$ cat src/rtl/lsu_rv32i_pkg.sv
// Shared encodings for the RV32I load/store unit: control-unit load/store types,
// FSM state encoding and the alignment rule used when an access is accepted.
package rv32i_lsu_pkg;

    localparam logic [2:0] LT_LB  = 3'b000;
    localparam logic [2:0] LT_LH  = 3'b001;
    localparam logic [2:0] LT_LW  = 3'b010;
    localparam logic [2:0] LT_LBU = 3'b011;
    localparam logic [2:0] LT_LHU = 3'b100;

    localparam logic [1:0] ST_SB = 2'b00;
    localparam logic [1:0] ST_SH = 2'b01;
    localparam logic [1:0] ST_SW = 2'b10;

    typedef enum logic [1:0] {
        IDLE = 2'd0,
        REQ  = 2'd1,
        DONE = 2'd2
    } lsu_state_t;

    // Unlisted load/store encodings behave as full-word accesses.
    function automatic logic is_misaligned(input logic       is_store,
                                           input logic [2:0] loadtype,
                                           input logic [1:0] storetype,
                                           input logic [1:0] addr_lo);
        logic mis;
        mis = 1'b0;
        if (is_store) begin
            case (storetype)
                ST_SB:   mis = 1'b0;
                ST_SH:   mis = addr_lo[0];
                default: mis = |addr_lo;
            endcase
        end else begin
            case (loadtype)
                LT_LB, LT_LBU: mis = 1'b0;
                LT_LH, LT_LHU: mis = addr_lo[0];
                default:       mis = |addr_lo;
            endcase
        end
        return mis;
    endfunction

endpackage

$ cat src/rtl/lsu_rv32i_if.sv
// Data-memory bus between the load/store unit (master) and memory (slave).
interface lsu_mem_if;
    logic        mem_req;
    logic        mem_we;
    logic [31:0] mem_addr;
    logic [3:0]  mem_be;
    logic [31:0] mem_wdata;
    logic        mem_ack;
    logic [31:0] mem_rdata;

    modport master (
        output mem_req, mem_we, mem_addr, mem_be, mem_wdata,
        input  mem_ack, mem_rdata
    );

    modport slave (
        input  mem_req, mem_we, mem_addr, mem_be, mem_wdata,
        output mem_ack, mem_rdata
    );
endinterface

$ cat src/rtl/lsu_rv32i_load_ext.sv
// Combinational load formatter: picks the addressed byte/halfword out of the
// memory word and sign- or zero-extends it according to the load type.
module lsu_load_ext
    import rv32i_lsu_pkg::*;
(
    input  logic [31:0] rdata,
    input  logic [1:0]  addr_lo,
    input  logic [2:0]  loadtype,
    output logic [31:0] result
);

    logic [31:0] shifted;
    logic [7:0]  byte_sel;
    logic [15:0] half_sel;

    always_comb begin
        shifted  = rdata >> {addr_lo, 3'b000};
        byte_sel = shifted[7:0];
        half_sel = addr_lo[1] ? rdata[31:16] : rdata[15:0];
        case (loadtype)
            LT_LB:   result = {{24{byte_sel[7]}}, byte_sel};
            LT_LH:   result = {{16{half_sel[15]}}, half_sel};
            LT_LBU:  result = {24'h0, byte_sel};
            LT_LHU:  result = {16'h0, half_sel};
            default: result = rdata;
        endcase
    end

endmodule

$ cat src/rtl/lsu_rv32i.sv
// RV32I load/store unit: registered req/ack memory access with lane placement,
// load extension and core stall. Define LSU_TIMEOUT_EN to abort unacknowledged requests.
module lsu_rv32i
    import rv32i_lsu_pkg::*;
#(
    parameter int TIMEOUT_CYCLES = 16
) (
    input  logic        clock,
    input  logic        reset_n,
    input  logic        lsu_load,
    input  logic        cu_store,
    input  logic [2:0]  cu_loadtype,
    input  logic [1:0]  cu_storetype,
    input  logic [31:0] lsu_addr,
    input  logic [31:0] lsu_wdata,
    output logic        lsu_stall,
    output logic [31:0] lsu_rdata,
    output logic        lsu_valid,
    output logic        lsu_misalign,
    lsu_mem_if.master   mem
);

    if (TIMEOUT_CYCLES < 1) begin : g_timeout_range
        $error("lsu_rv32i: TIMEOUT_CYCLES must be at least 1");
    end

    lsu_state_t  state, state_next;
    logic        access, misaligned, timeout_hit;
    logic        stall_c, req_c, valid_c, misalign_c;
    logic [3:0]  be_c;
    logic [31:0] wdata_c, load_ext;

    logic        err_q, is_load_q, we_q;
    logic [1:0]  addr_lo_q;
    logic [2:0]  loadtype_q;
    logic [31:0] addr_q, wdata_q, rdata_q;
    logic [3:0]  be_q;

    assign access     = lsu_load | cu_store;
    assign misaligned = is_misaligned(cu_store, cu_loadtype, cu_storetype, lsu_addr[1:0]);

    lsu_load_ext u_load_ext (
        .rdata    (mem.mem_rdata),
        .addr_lo  (addr_lo_q),
        .loadtype (loadtype_q),
        .result   (load_ext)
    );

    // Store data is replicated across lanes; the byte enables pick the real target.
    always_comb begin
        be_c    = 4'b1111;
        wdata_c = 32'h0;
        if (cu_store) begin
            case (cu_storetype)
                ST_SB: begin
                    be_c    = 4'b0001 << lsu_addr[1:0];
                    wdata_c = {4{lsu_wdata[7:0]}};
                end
                ST_SH: begin
                    be_c    = 4'b0011 << {lsu_addr[1], 1'b0};
                    wdata_c = {2{lsu_wdata[15:0]}};
                end
                default: begin
                    be_c    = 4'b1111;
                    wdata_c = lsu_wdata;
                end
            endcase
        end
    end

`ifdef LSU_TIMEOUT_EN
    localparam int CNT_W = $clog2(TIMEOUT_CYCLES + 1);
    logic [CNT_W-1:0] wait_cnt;

    always_ff @(posedge clock or negedge reset_n) begin
        if (!reset_n) begin
            wait_cnt <= '0;
        end else if (state == IDLE) begin
            wait_cnt <= '0;
        end else if (state == REQ && !mem.mem_ack) begin
            wait_cnt <= wait_cnt + CNT_W'(1);
        end
    end

    assign timeout_hit = !mem.mem_ack && (wait_cnt == CNT_W'(TIMEOUT_CYCLES - 1));
`else
    assign timeout_hit = 1'b0;
`endif

    always_ff @(posedge clock or negedge reset_n) begin
        if (!reset_n) begin
            state <= IDLE;
        end else begin
            state <= state_next;
        end
    end

    always_comb begin
        state_next = state;
        stall_c    = 1'b0;
        req_c      = 1'b0;
        valid_c    = 1'b0;
        misalign_c = 1'b0;
        case (state)
            IDLE: begin
                if (access) begin
                    stall_c    = 1'b1;
                    state_next = misaligned ? DONE : REQ;
                end
            end
            REQ: begin
                stall_c = 1'b1;
                req_c   = 1'b1;
                if (mem.mem_ack || timeout_hit) begin
                    state_next = DONE;
                end
            end
            DONE: begin
                valid_c    = !err_q;
                misalign_c = err_q;
                state_next = IDLE;
            end
            default: state_next = IDLE;
        endcase
    end

    // Access attributes are frozen on acceptance so the bus stays stable through REQ.
    always_ff @(posedge clock or negedge reset_n) begin
        if (!reset_n) begin
            err_q      <= 1'b0;
            is_load_q  <= 1'b0;
            we_q       <= 1'b0;
            addr_lo_q  <= 2'b00;
            loadtype_q <= 3'b000;
            addr_q     <= 32'h0;
            wdata_q    <= 32'h0;
            be_q       <= 4'h0;
            rdata_q    <= 32'h0;
        end else begin
            case (state)
                IDLE: begin
                    if (access) begin
                        err_q <= misaligned;
                        if (misaligned) begin
                            rdata_q <= 32'h0;
                        end else begin
                            is_load_q  <= !cu_store;
                            we_q       <= cu_store;
                            addr_lo_q  <= lsu_addr[1:0];
                            loadtype_q <= cu_loadtype;
                            addr_q     <= {lsu_addr[31:2], 2'b00};
                            wdata_q    <= wdata_c;
                            be_q       <= be_c;
                        end
                    end
                end
                REQ: begin
                    if (mem.mem_ack) begin
                        if (is_load_q) begin
                            rdata_q <= load_ext;
                        end
                    end else if (timeout_hit) begin
                        err_q   <= 1'b1;
                        rdata_q <= 32'h0;
                    end
                end
                default: ;
            endcase
        end
    end

    assign lsu_stall     = stall_c & reset_n;
    assign lsu_valid     = valid_c;
    assign lsu_misalign  = misalign_c;
    assign lsu_rdata     = rdata_q;
    assign mem.mem_req   = req_c;
    assign mem.mem_we    = we_q;
    assign mem.mem_addr  = addr_q;
    assign mem.mem_be    = be_q;
    assign mem.mem_wdata = wdata_q;

endmodule
$ cat src/flat_wrapper.sv
// flat-port wrapper written by rule: the top's interface ports become plain ports
module lsu_rv32i_flat import rv32i_lsu_pkg::*;
#(
    parameter int TIMEOUT_CYCLES = 16
)
  (clock, reset_n, lsu_load, cu_store, cu_loadtype, cu_storetype, lsu_addr, lsu_wdata, lsu_stall, lsu_rdata, lsu_valid, lsu_misalign, mem_mem_req, mem_mem_we, mem_mem_addr, mem_mem_be, mem_mem_wdata, mem_mem_ack, mem_mem_rdata);
  lsu_mem_if mem_i ();
  input  logic clock;
  input  logic reset_n;
  input  logic lsu_load;
  input  logic cu_store;
  input  logic [2:0] cu_loadtype;
  input  logic [1:0] cu_storetype;
  input  logic [31:0] lsu_addr;
  input  logic [31:0] lsu_wdata;
  output logic lsu_stall;
  output logic [31:0] lsu_rdata;
  output logic lsu_valid;
  output logic lsu_misalign;
  output wire logic [$bits(mem_i.mem_req)-1:0] mem_mem_req;
  output wire logic [$bits(mem_i.mem_we)-1:0] mem_mem_we;
  output wire logic [$bits(mem_i.mem_addr)-1:0] mem_mem_addr;
  output wire logic [$bits(mem_i.mem_be)-1:0] mem_mem_be;
  output wire logic [$bits(mem_i.mem_wdata)-1:0] mem_mem_wdata;
  input wire logic [$bits(mem_i.mem_ack)-1:0] mem_mem_ack;
  input wire logic [$bits(mem_i.mem_rdata)-1:0] mem_mem_rdata;
  assign mem_mem_req = mem_i.mem_req;
  assign mem_mem_we = mem_i.mem_we;
  assign mem_mem_addr = mem_i.mem_addr;
  assign mem_mem_be = mem_i.mem_be;
  assign mem_mem_wdata = mem_i.mem_wdata;
  assign mem_i.mem_ack = mem_mem_ack;
  assign mem_i.mem_rdata = mem_mem_rdata;
  lsu_rv32i #(.TIMEOUT_CYCLES(TIMEOUT_CYCLES)) u_core (.clock(clock), .reset_n(reset_n), .lsu_load(lsu_load), .cu_store(cu_store), .cu_loadtype(cu_loadtype), .cu_storetype(cu_storetype), .lsu_addr(lsu_addr), .lsu_wdata(lsu_wdata), .lsu_stall(lsu_stall), .lsu_rdata(lsu_rdata), .lsu_valid(lsu_valid), .lsu_misalign(lsu_misalign), .mem(mem_i));
endmodule
$ cat config.mk
export PLATFORM = asap7
export DESIGN_NAME = lsu_rv32i_flat
export DESIGN_NICKNAME = d
export VERILOG_FILES = /design/src/rtl/lsu_rv32i_pkg.sv /design/src/rtl/lsu_rv32i_if.sv /design/src/rtl/lsu_rv32i_load_ext.sv /design/src/rtl/lsu_rv32i.sv /design/src/flat_wrapper.sv
export SDC_FILE = /design/constraint.sdc
export NUM_CORES = 1
export LEC_CHECK = 0
export ABC_CLOCK_PERIOD_IN_PS = 300
export BUFFER_PORTS_ARGS = -buffer_cell BUFx4_ASAP7_75t_R
export CORE_MARGIN = 1
export CORE_UTILIZATION = 48
export CORNER = TC
export CTS_CLUSTER_SIZE = 12
export DETAILED_ROUTE_END_ITERATION = 8
export PLACE_DENSITY = 0.84
export SETUP_SLACK_MARGIN = 30.0
export SLEW_MARGIN = 20
export SYNTH_ARGS = -nofsm -noshare
export SYNTH_HDL_FRONTEND = slang
export SYNTH_SLANG_ARGS = --single-unit
$ cat constraint.sdc
# times in ps, capacitances in fF
create_clock -name clock -period 300 [get_ports clock]
set_input_delay 15 -clock clock [delete_from_list [all_inputs] [get_ports clock]]
set_output_delay 15 -clock clock [all_outputs]
set_load 2 [all_outputs]
==> flow_summary.ini, run 1 <==
[clocking]
cts_tree = built
cts-root-buf = BUFx4
cts_buffers = 9
cts.sinks = 108
cts_buffer_depth = 2
clk_pin_slew_ps = 32
htreeDepth = 3
insertion_delay_ps = 69

[synth]
yosysWarnings = 1
synth.distinct_cells = 32
synth_top_area_share_pct = 45.4
synth_area_leader_cell = DFFASRHQNx1
synth_cells = 642
syn_avg_cell_area_sq_um = 0.140
synth.top_cells.by_area = DFFASRHQNx1 (45%), AO21x1 (8.6%), OA211x2 (6.0%), INVx1 (5.6%), AO32x1 (4.4%)
yosys_register_bits = 108
synth_area_sq_um = 90.1
ys.flop_type = DFFASRHQNx1
async_flop_share_pct = 100
ys_seq_area_share_pct = 45.4

[setup_path]
worst_ep_arrival_time_ps = 327
critical_path_class = flop to flop
path_buf_inv = 3
start_kind = flop
crit_chain = BUFx3 -> INVx3 -> OA21x2 -> OA211x2 -> AND3x4 -> BUFx6f -> OAI22x1
timing.rr.start = u_core.state[0]
crit_start = u_core.state[0]
cp_slowest_stage_delay_ps = 71
cp.depth = 7
r2r_slack_ps = 22
rr_endpoint = u_core.lsu_rdata[18]
crit_fanout = 9
cp_slowest_cell = DFFASRHQNx1
crit_end = u_core.lsu_rdata[18]
worstPathRequired_ps = 349
end_kind = flop
critPathTopFamily = compound AO/OA/AOI/OAI gates
ff2ff_path_depth = 7

[grt]
grt_max_degree = 109
grtUsageTotal_pct = 12.3
grt_pass1_vias = 7607
grt.overflow.total = 0
grt_pass1_wl_um = 3860

[route]
drt_iter0_drc = 277
ant_nets = 0
firstDrtPassIters = 4
dr.max_layer_used = M5
dr_wl_m4_um = 401
num_vias = 8212
drt-m2-wl_um = 797
wl_um = 2570
viasPerCell = 7.07
routedWlPerCell_um = 2.21
wl_m3_um = 1250
drc_errors = 0

[pwr]
power_density_nw_per_um2 = 20300
switching_share_pct = 38.8
p_int_w = 0.00161
leakage_nw = 104
seq_power_share_pct = 29.8
combPwrFrac_pct = 61.3
ir_worst_vdd_v = 0.00584
p_clk_share_pct = 9.0
power_switching_w = 0.00102

[die]
core.rowCount = 50
die-area_sq_um = 247
core_area_sq_um = 184
die_h_um = 15.7
ioPinCount = 211
initial_core_util_pct = 48.9
die_w_um = 15.7

[sta]
setup_violations = 0
whs_ps = -12.3
finalHoldViolations = 5
finalSetupTns_ps = 0
fin_skew_ps = 5.89
slew_viol_final = 0
worst_slew_pin_slew_ps = 310
fin_ws_ps = 22.3
min_period_ps = 278
fmax_mhz = 3600
slew-limit-headroom_pct = 3.16
rsz0062_at_grt = yes
min_period_over_period_pct = 92.6

[layout]
final_cells = 1162
syn2layout_area_growth_pct = 43.5
num_antenna_cells = 0
drive_above_1_share_pct = 48.8
nNetsFinal = 1164

[job]
maxCapViolations = 0

[place]
placedCellCount = 1025
hpwl_um = 1700
dp_worst_setup_slack_ps = 10.3
io_buffers = 208
gp_congestion = 0.602

[outcome]
violations = hold timing
status = finished with violations

[min_path]
hold_path_class = input pin to asynchronous set/reset pin
## stage by stage
step | power, W | utilization [%] | instance area, sq um
5_1_grt | 0.00270 | 70.1 | 129
3_5_place_dp | 0.00224 | 63.2 | 117
6_report | 0.00262 | 70.1 | 129
4_1_cts | 0.00255 | 68.7 | 127
2_1_floorplan | 0.00177 | - | 94.9
3_3_place_gp | 0.00223 | 63.2 | 117
## worst min path at each step
| stage | start | endpoint | slack [ps] | cells after the start |
|---|---|---|---|---|
| 6_report | reset_n | u_core.state[0] | -12 | 3 |
| 5_1_grt | reset_n | u_core.state[1] | -4 | 3 |
| 4_1_cts | lsu_addr[18] | u_core.mem.mem_addr[18] | 0.01 | 3 |
| 3_5_place_dp | mem_mem_rdata[22] | u_core.lsu_rdata[22] | 50 | 3 |
| 3_3_place_gp | mem_mem_rdata[22] | u_core.lsu_rdata[22] | 50 | 3 |
| 2_1_floorplan | reset_n | u_core.addr_lo_q[0] | -6 | 0 |
## state kept, by name, summed over array words and instances, names as in the netlist
name	flops
u_core.lsu_rdata	32
u_core.is_load_q	1
u_core.mem.mem_be	4
u_core.loadtype_q	3
u_core.addr_lo_q	2
u_core.mem.mem_addr	30
u_core.err_q	1
u_core.mem.mem_we	1
u_core.mem.mem_wdata	32
u_core.state	2
## logic make-up after synthesis
group                  after synthesis  synth area share (%)
AO/OA/AOI/OAI                      279                  35.0
buffers and inverters              170                  10.8
flip-flops                         108                  45.4
AND/OR/NAND/NOR                     81                  8.30
XOR/XNOR                             2                 0.356
other                                2                0.0971
## metal layers
layer	vias up	track usage, %
M1	2954	-
M2	4354	27.0
M3	785	24.2
M4	119	4.79
M5	0	4.20
M6	0	0
M7	-	0
## worst register-to-register path: stages, from the launching register on
cell and delay [ps]:
DFFASRHQNx1 71, BUFx3 28, INVx3 9, OA21x2 24, OA211x2 44, AND3x4 35, BUFx6f 27, OAI22x1 19
## layout by cell type (no fill, tap or decap), drive strengths merged, types with 23 or more instances in the layout
cell and n:
BUF 362, AND2 43, DFFASRHQN 108, OA21 35, INV 119, OAI22 23, OA211 46, AO21 89
AOI21 30, TIEHI 108, AO32 34
## cells in the mapped netlist, types with 5 or more instances
library cell / count
OA211x2: 46
AOI21x1: 30
AND2x2: 43
OAI22x1: 23
INVx1: 115
NAND2x1: 13
DFFASRHQNx1: 108
AO21x1: 89
AO222x2: 7
OR2x2: 5
AND3x1: 7
BUFx2: 47
OA21x2: 35
AO32x1: 34
AO31x2: 7
## cell type report
class / instances / area (sq um)
Tap cell: 100 / 2.92
Multi-Input combinational cell: 363 / 39.8
Sequential cell: 108 / 40.9
Timing Repair Buffer: 351 / 34.0
Fill cell: 844 / 55.1
Tie cell: 110 / 4.81
Clock buffer: 11 / 1.30
Clock inverter: 4 / 0.394
Inverter: 115 / 5.07
## what timing repair did
item                                   in CTS  in global routing
endpoints found under the hold margin     152                 10
hold buffers                               86                 10
pin swaps                                   4                 12
setup endpoints to repair                 107                 73
gates resized for setup                    15                 23
setup buffers                              12                  8
gates cloned                                4                  2
## power by group through the flow
stage	Combinational, W	Sequential, W	Clock, W
detailed placement	0.00144	0.000799	0
global route	0.00167	0.000791	0.000246
CTS	0.00153	0.000780	0.000235
global placement	0.00143	0.000796	0
floorplan	0.000993	0.000782	0
finish	0.00161	0.000781	0.000235
No activity file was read; power rests on OpenSTA's default activity.
==> inputs of run 2 (changes only) <==
SETUP_SLACK_MARGIN = 15.0   (was 30.0)
==> run 2 against run 1 <==
The run now ends clean. Sequential power about the same. Non-clock buffer count decreased by 19. Total power decreased by 4.5%. Combinational power decreased by 7%. Cell count decreased by 1.6%. Die area unchanged. Sequential cell count unchanged. First-iteration DRC count increased by 11%. Largest power group unchanged.
==> flow_summary.ini, run 2 (synthesized netlist as in run 1, its figures left out) <==
[sta]
fin_skew_ps = 5.08
finalSetupTns_ps = 0
slew-limit-headroom_pct = 45.9
slew_viol_final = 0
whs_ps = 4.81
worst_slew_pin_slew_ps = 173
rsz0062_at_grt = yes
fmax_mhz = 3580
min_period_ps = 279
setup_violations = 0
finalHoldViolations = 0
min_period_over_period_pct = 93.1

[clocking]
insertion_delay_ps = 67
cts.sinks = 108
cts-root-buf = BUFx4
cts_tree = built
htreeDepth = 3
clk_pin_slew_ps = 31
cts_buffers = 9
cts_buffer_depth = 2

[job]
maxCapViolations = 0

[outcome]
status = finished clean

[die]
die-area_sq_um = 247
die_h_um = 15.7
core_area_sq_um = 184
ioPinCount = 211
core.rowCount = 50
initial_core_util_pct = 48.9
die_w_um = 15.7

[layout]
mostFrequentLayoutCell = BUFx4
nNetsFinal = 1145
syn2layout_area_growth_pct = 40.1
final_cell_mix = BUFx4 (218), INVx1 (115), DFFASRHQNx1 (108), TIEHIx1 (108), BUFx2 (98)
drive_above_1_share_pct = 47.5
fillers = 919
num_antenna_cells = 0

[setup_path]
worst_ep_arrival_time_ps = 330
worstPathRequired_ps = 350
crit_fanout = 19
end_kind = flop
ff2ff_path_depth = 6
critical_path_class = flop to flop
start_kind = flop

[route]
drt-m2-wl_um = 795
dr_wl_m4_um = 374
drc_errors = 0
firstDrtPassIters = 4
routedWlPerCell_um = 2.14
drt_iter0_drc = 308
ant_nets = 0
wl_um = 2440
viasPerCell = 7.04
num_vias = 8045
wl_m3_um = 1170

[grt]
grt_max_degree = 74
grt.overflow.total = 0
grt_pass1_wl_um = 3720
grtUsageTotal_pct = 11.7
grt_pass1_vias = 7220

[min_path]
hold_path_class = input pin to flop
hold_depth = 3

[pwr]
power_density_nw_per_um2 = 19800
leakage_nw = 98.5
ir_worst_vdd_v = 0.00589

[place]
gp_congestion = 0.624
io_buffers = 208
hpwl_um = 1690
run 2: path summary, 6_finish.rpt:
check	slack, ps	startpoint	endpoint
worst max-delay path	21	u_core.state[0]	u_core.lsu_rdata[4]
worst min-delay path	5	cu_loadtype[1]	u_core.loadtype_q[1]
worst max register to register	21	u_core.state[0]	u_core.lsu_rdata[4]
worst min register to register	56	u_core.lsu_rdata[28]	u_core.lsu_rdata[28]
max in group asynchronous	212	reset_n	u_core.lsu_rdata[18]
min in group asynchronous	11	reset_n	u_core.mem.mem_addr[13]
run 2: per-layer routing:
layer / GRT usage (%) / up-vias
M1: - / 2917
M3: 22.7 / 724
M5: 3.75 / 2
M7: 0 / -
M6: 0 / 0
M2: 26.1 / 4279
M4: 4.84 / 123
run 2: timing repair:
action / 4_1_cts / 5_1_grt
hold buffers: 76 / 22
cloned: 0 / 1
pin swaps: 1 / 1
setup endpoints to repair: 1 / 14
gates resized for setup: 0 / 1
hold endpoints to repair: 99 / 22
setup buffers: 4 / 1
run 2: per-stage QoR:
step	cell area [sq um]	instances	worst slack, ps	total power, W	util, %
final	126	1143	20.6	0.00250	68.5
after CTS	124	1119	20.1	0.00249	67.4
after global placement	116	1024	24.2	0.00222	63.2
after detailed placement	116	1024	20.6	0.00224	63.2
after global routing	126	1143	14.8	0.00259	68.5
after floorplan	94.9	750	11.8	0.00177	-
run 2: cell type report:
cell class / instances / area, sq um / area share (%)
tie: 110 / 4.81 / 3.81
inverter: 115 / 5.03 / 3.98
tap: 100 / 2.92 / 2.31
clock buffer: 11 / 1.33 / 1.05
timing repair buffer: 332 / 31.2 / 24.7
sequential: 108 / 40.9 / 32.4
clock inverter: 4 / 0.569 / 0.450
multi-input combinational: 363 / 39.5 / 31.3
run 2: critical path: stages (launching register included):
cell	delay (ps)
DFFASRHQNx1	76
OR2x2	30
OA21x2	18
OA211x2	40
BUFx6f	31
NAND3x1	33
OA21x2	30
run 2: power breakdown:
part           leakage (nW)  internal (W)  switching, W
combinational          78.9      0.000758      0.000732
clock                  2.11     0.0000896      0.000145
sequential             17.5      0.000678      0.000100
total                  98.5       0.00153      0.000978
==> inputs of run 3 (changes only) <==
CORE_UTILIZATION = 30   (was 48)
PLACE_DENSITY = 0.6   (was 0.84)
RECOVER_POWER = 25   (was unset)
==> run 3 against run 2 <==
Critical endpoint is now u_core.lsu_rdata[19]. Largest cell class unchanged. Critical path depth is 1 higher. Fmax decreased by 3.0%. The run now ends with slew limit unresolved. Wire length increased by 8.3%. Clock skew down 0.38 ps.
==> flow_summary.ini, run 3 (synthesized netlist as in run 1, its figures left out) <==
[outcome]
status = finished with violations
violations = slew limit

[setup_path]
crit_start = u_core.state[0]
r2r_slack_ps = 12
rr_endpoint = u_core.lsu_rdata[19]
end_kind = flop
crit_end = u_core.lsu_rdata[19]
start_kind = flop
worst_ep_arrival_time_ps = 338
crit_fanout = 19
worstPathRequired_ps = 350
timing.rr.start = u_core.state[0]
critical_path_class = flop to flop
ff2ff_path_depth = 7

[route]
num_vias = 7996
drc_errors = 0
ant_nets = 0
wl_um = 2650
drt_iter0_drc = 198
viasPerCell = 6.74
routedWlPerCell_um = 2.23
firstDrtPassIters = 4

[sta]
finalSetupTns_ps = 0
whs_ps = 4.11
fmax_mhz = 3470
min_period_over_period_pct = 96.0
slew-limit-headroom_pct = -27.1
worst_slew_pin_slew_ps = 407
finalHoldViolations = 0
slew_viol_final = 84
min_period_ps = 288
rsz0062_at_grt = yes
fin_skew_ps = 4.70
setup_violations = 0

[die]
die-area_sq_um = 374
die_w_um = 19.3
core.rowCount = 63
initial_core_util_pct = 30.7
die_h_um = 19.3
core_area_sq_um = 294
ioPinCount = 211

[clocking]
cts-root-buf = BUFx4
cts.sinks = 108
htreeDepth = 3
insertion_delay_ps = 68
cts_tree = built
clk_pin_slew_ps = 37
cts_buffer_depth = 2
cts_buffers = 9

[min_path]
hold_path_class = input pin to flop

[grt]
m2_usage_pct = 20.6
grt_pass1_vias = 7300
grt_max_degree = 84
grt_pass1_wl_um = 4010
grtUsagem4_pct = 3.48
grtUsageTotal_pct = 8.53
grt_use_m3_pct = 15.8
grt.overflow.total = 0
grt_busiest_layer = M2

[place]
dpl_cell_area_sq_um = 118
io_buffers = 208
hpwl_um = 1850
gp_congestion = 0.552
placedCellCount = 1054

[layout]
mostFrequentLayoutCell = BUFx4
fillers = 1510
drive_above_1_share_pct = 48.4
final_cells = 1187
nNetsFinal = 1162
final_cell_mix = BUFx4 (217), INVx1 (115), BUFx2 (113)
syn2layout_area_growth_pct = 43.5
final_area_sq_um = 129
utilization_pct = 44.0
num_antenna_cells = 0

[pwr]
power_density_nw_per_um2 = 19600
leakage_nw = 100
ir_worst_vdd_v = 0.00531

[job]
maxCapViolations = 0
[run 3: how the worst min path moves through the flow]
stage | startpoint | to | slack [ps] | cells past startpoint
global route | lsu_wdata[2] | u_core.mem.mem_wdata[2] | 0.03 | 4
finish | lsu_wdata[19] | u_core.mem.mem_wdata[19] | 4 | 4
CTS | lsu_wdata[12] | u_core.mem.mem_wdata[12] | 1 | 4
global placement | reset_n | u_core.mem.mem_addr[6] | 29 | 1
floorplan | reset_n | u_core.addr_lo_q[0] | -6 | 0
detailed placement | reset_n | u_core.mem.mem_addr[7] | 29 | 1
[run 3: final cells by class]
type	count	area [sq um]	share of cell area [%]
well taps	126	3.67	2.84
multi-input cells	363	39.7	30.7
inverters	115	5.03	3.89
repair buffers	349	32.6	25.2
clock buffers	9	0.919	0.710
flip-flops and latches	108	40.9	31.7
tie cells	110	4.81	3.72
clock inverters	7	1.60	1.24
[run 3: worst max-delay path, stage by stage, from the launching register on]
cell and delay (ps):
DFFASRHQNx1 79, INVx1 26, OA21x2 28, OA211x2 30
BUFx6f 29, NAND2x2 19, BUFx6f 26, OAI22x1 17
[run 3: through the flow]
step | total power [W] | setup WS, ps
after CTS | 0.00254 | 15.9
final | 0.00254 | 12.1
after global placement | 0.00226 | 17.7
after global routing | 0.00264 | 7.93
after floorplan | 0.00177 | 11.8
after detailed placement | 0.00227 | 14.7
[run 3: timing repair]
| action | CTS | global route |
|---|---|---|
| pin swaps | 2 | 12 |
| hold buffers | 107 | 5 |
| hold endpoints to repair | 117 | 5 |
| endpoints found under the setup margin | 19 | 97 |
| gates cloned | 0 | 1 |
| setup buffers | 3 | 1 |
| resized for setup | 2 | 7 |
[run 3: power breakdown]
group / switching, W / leakage [nW] / internal, W
Clock: 0.000169 / 2.09 / 0.0000723
Combinational: 0.000747 / 80.7 / 0.000777
Sequential: 0.0000967 / 17.5 / 0.000678
[run 3: per-layer routing]
layer	routed length, um	part of all wire (%)
M2	1050	40
M3	1190	45
M4	321	12
M5	85	3.2
M6	0	0
M7	0	0
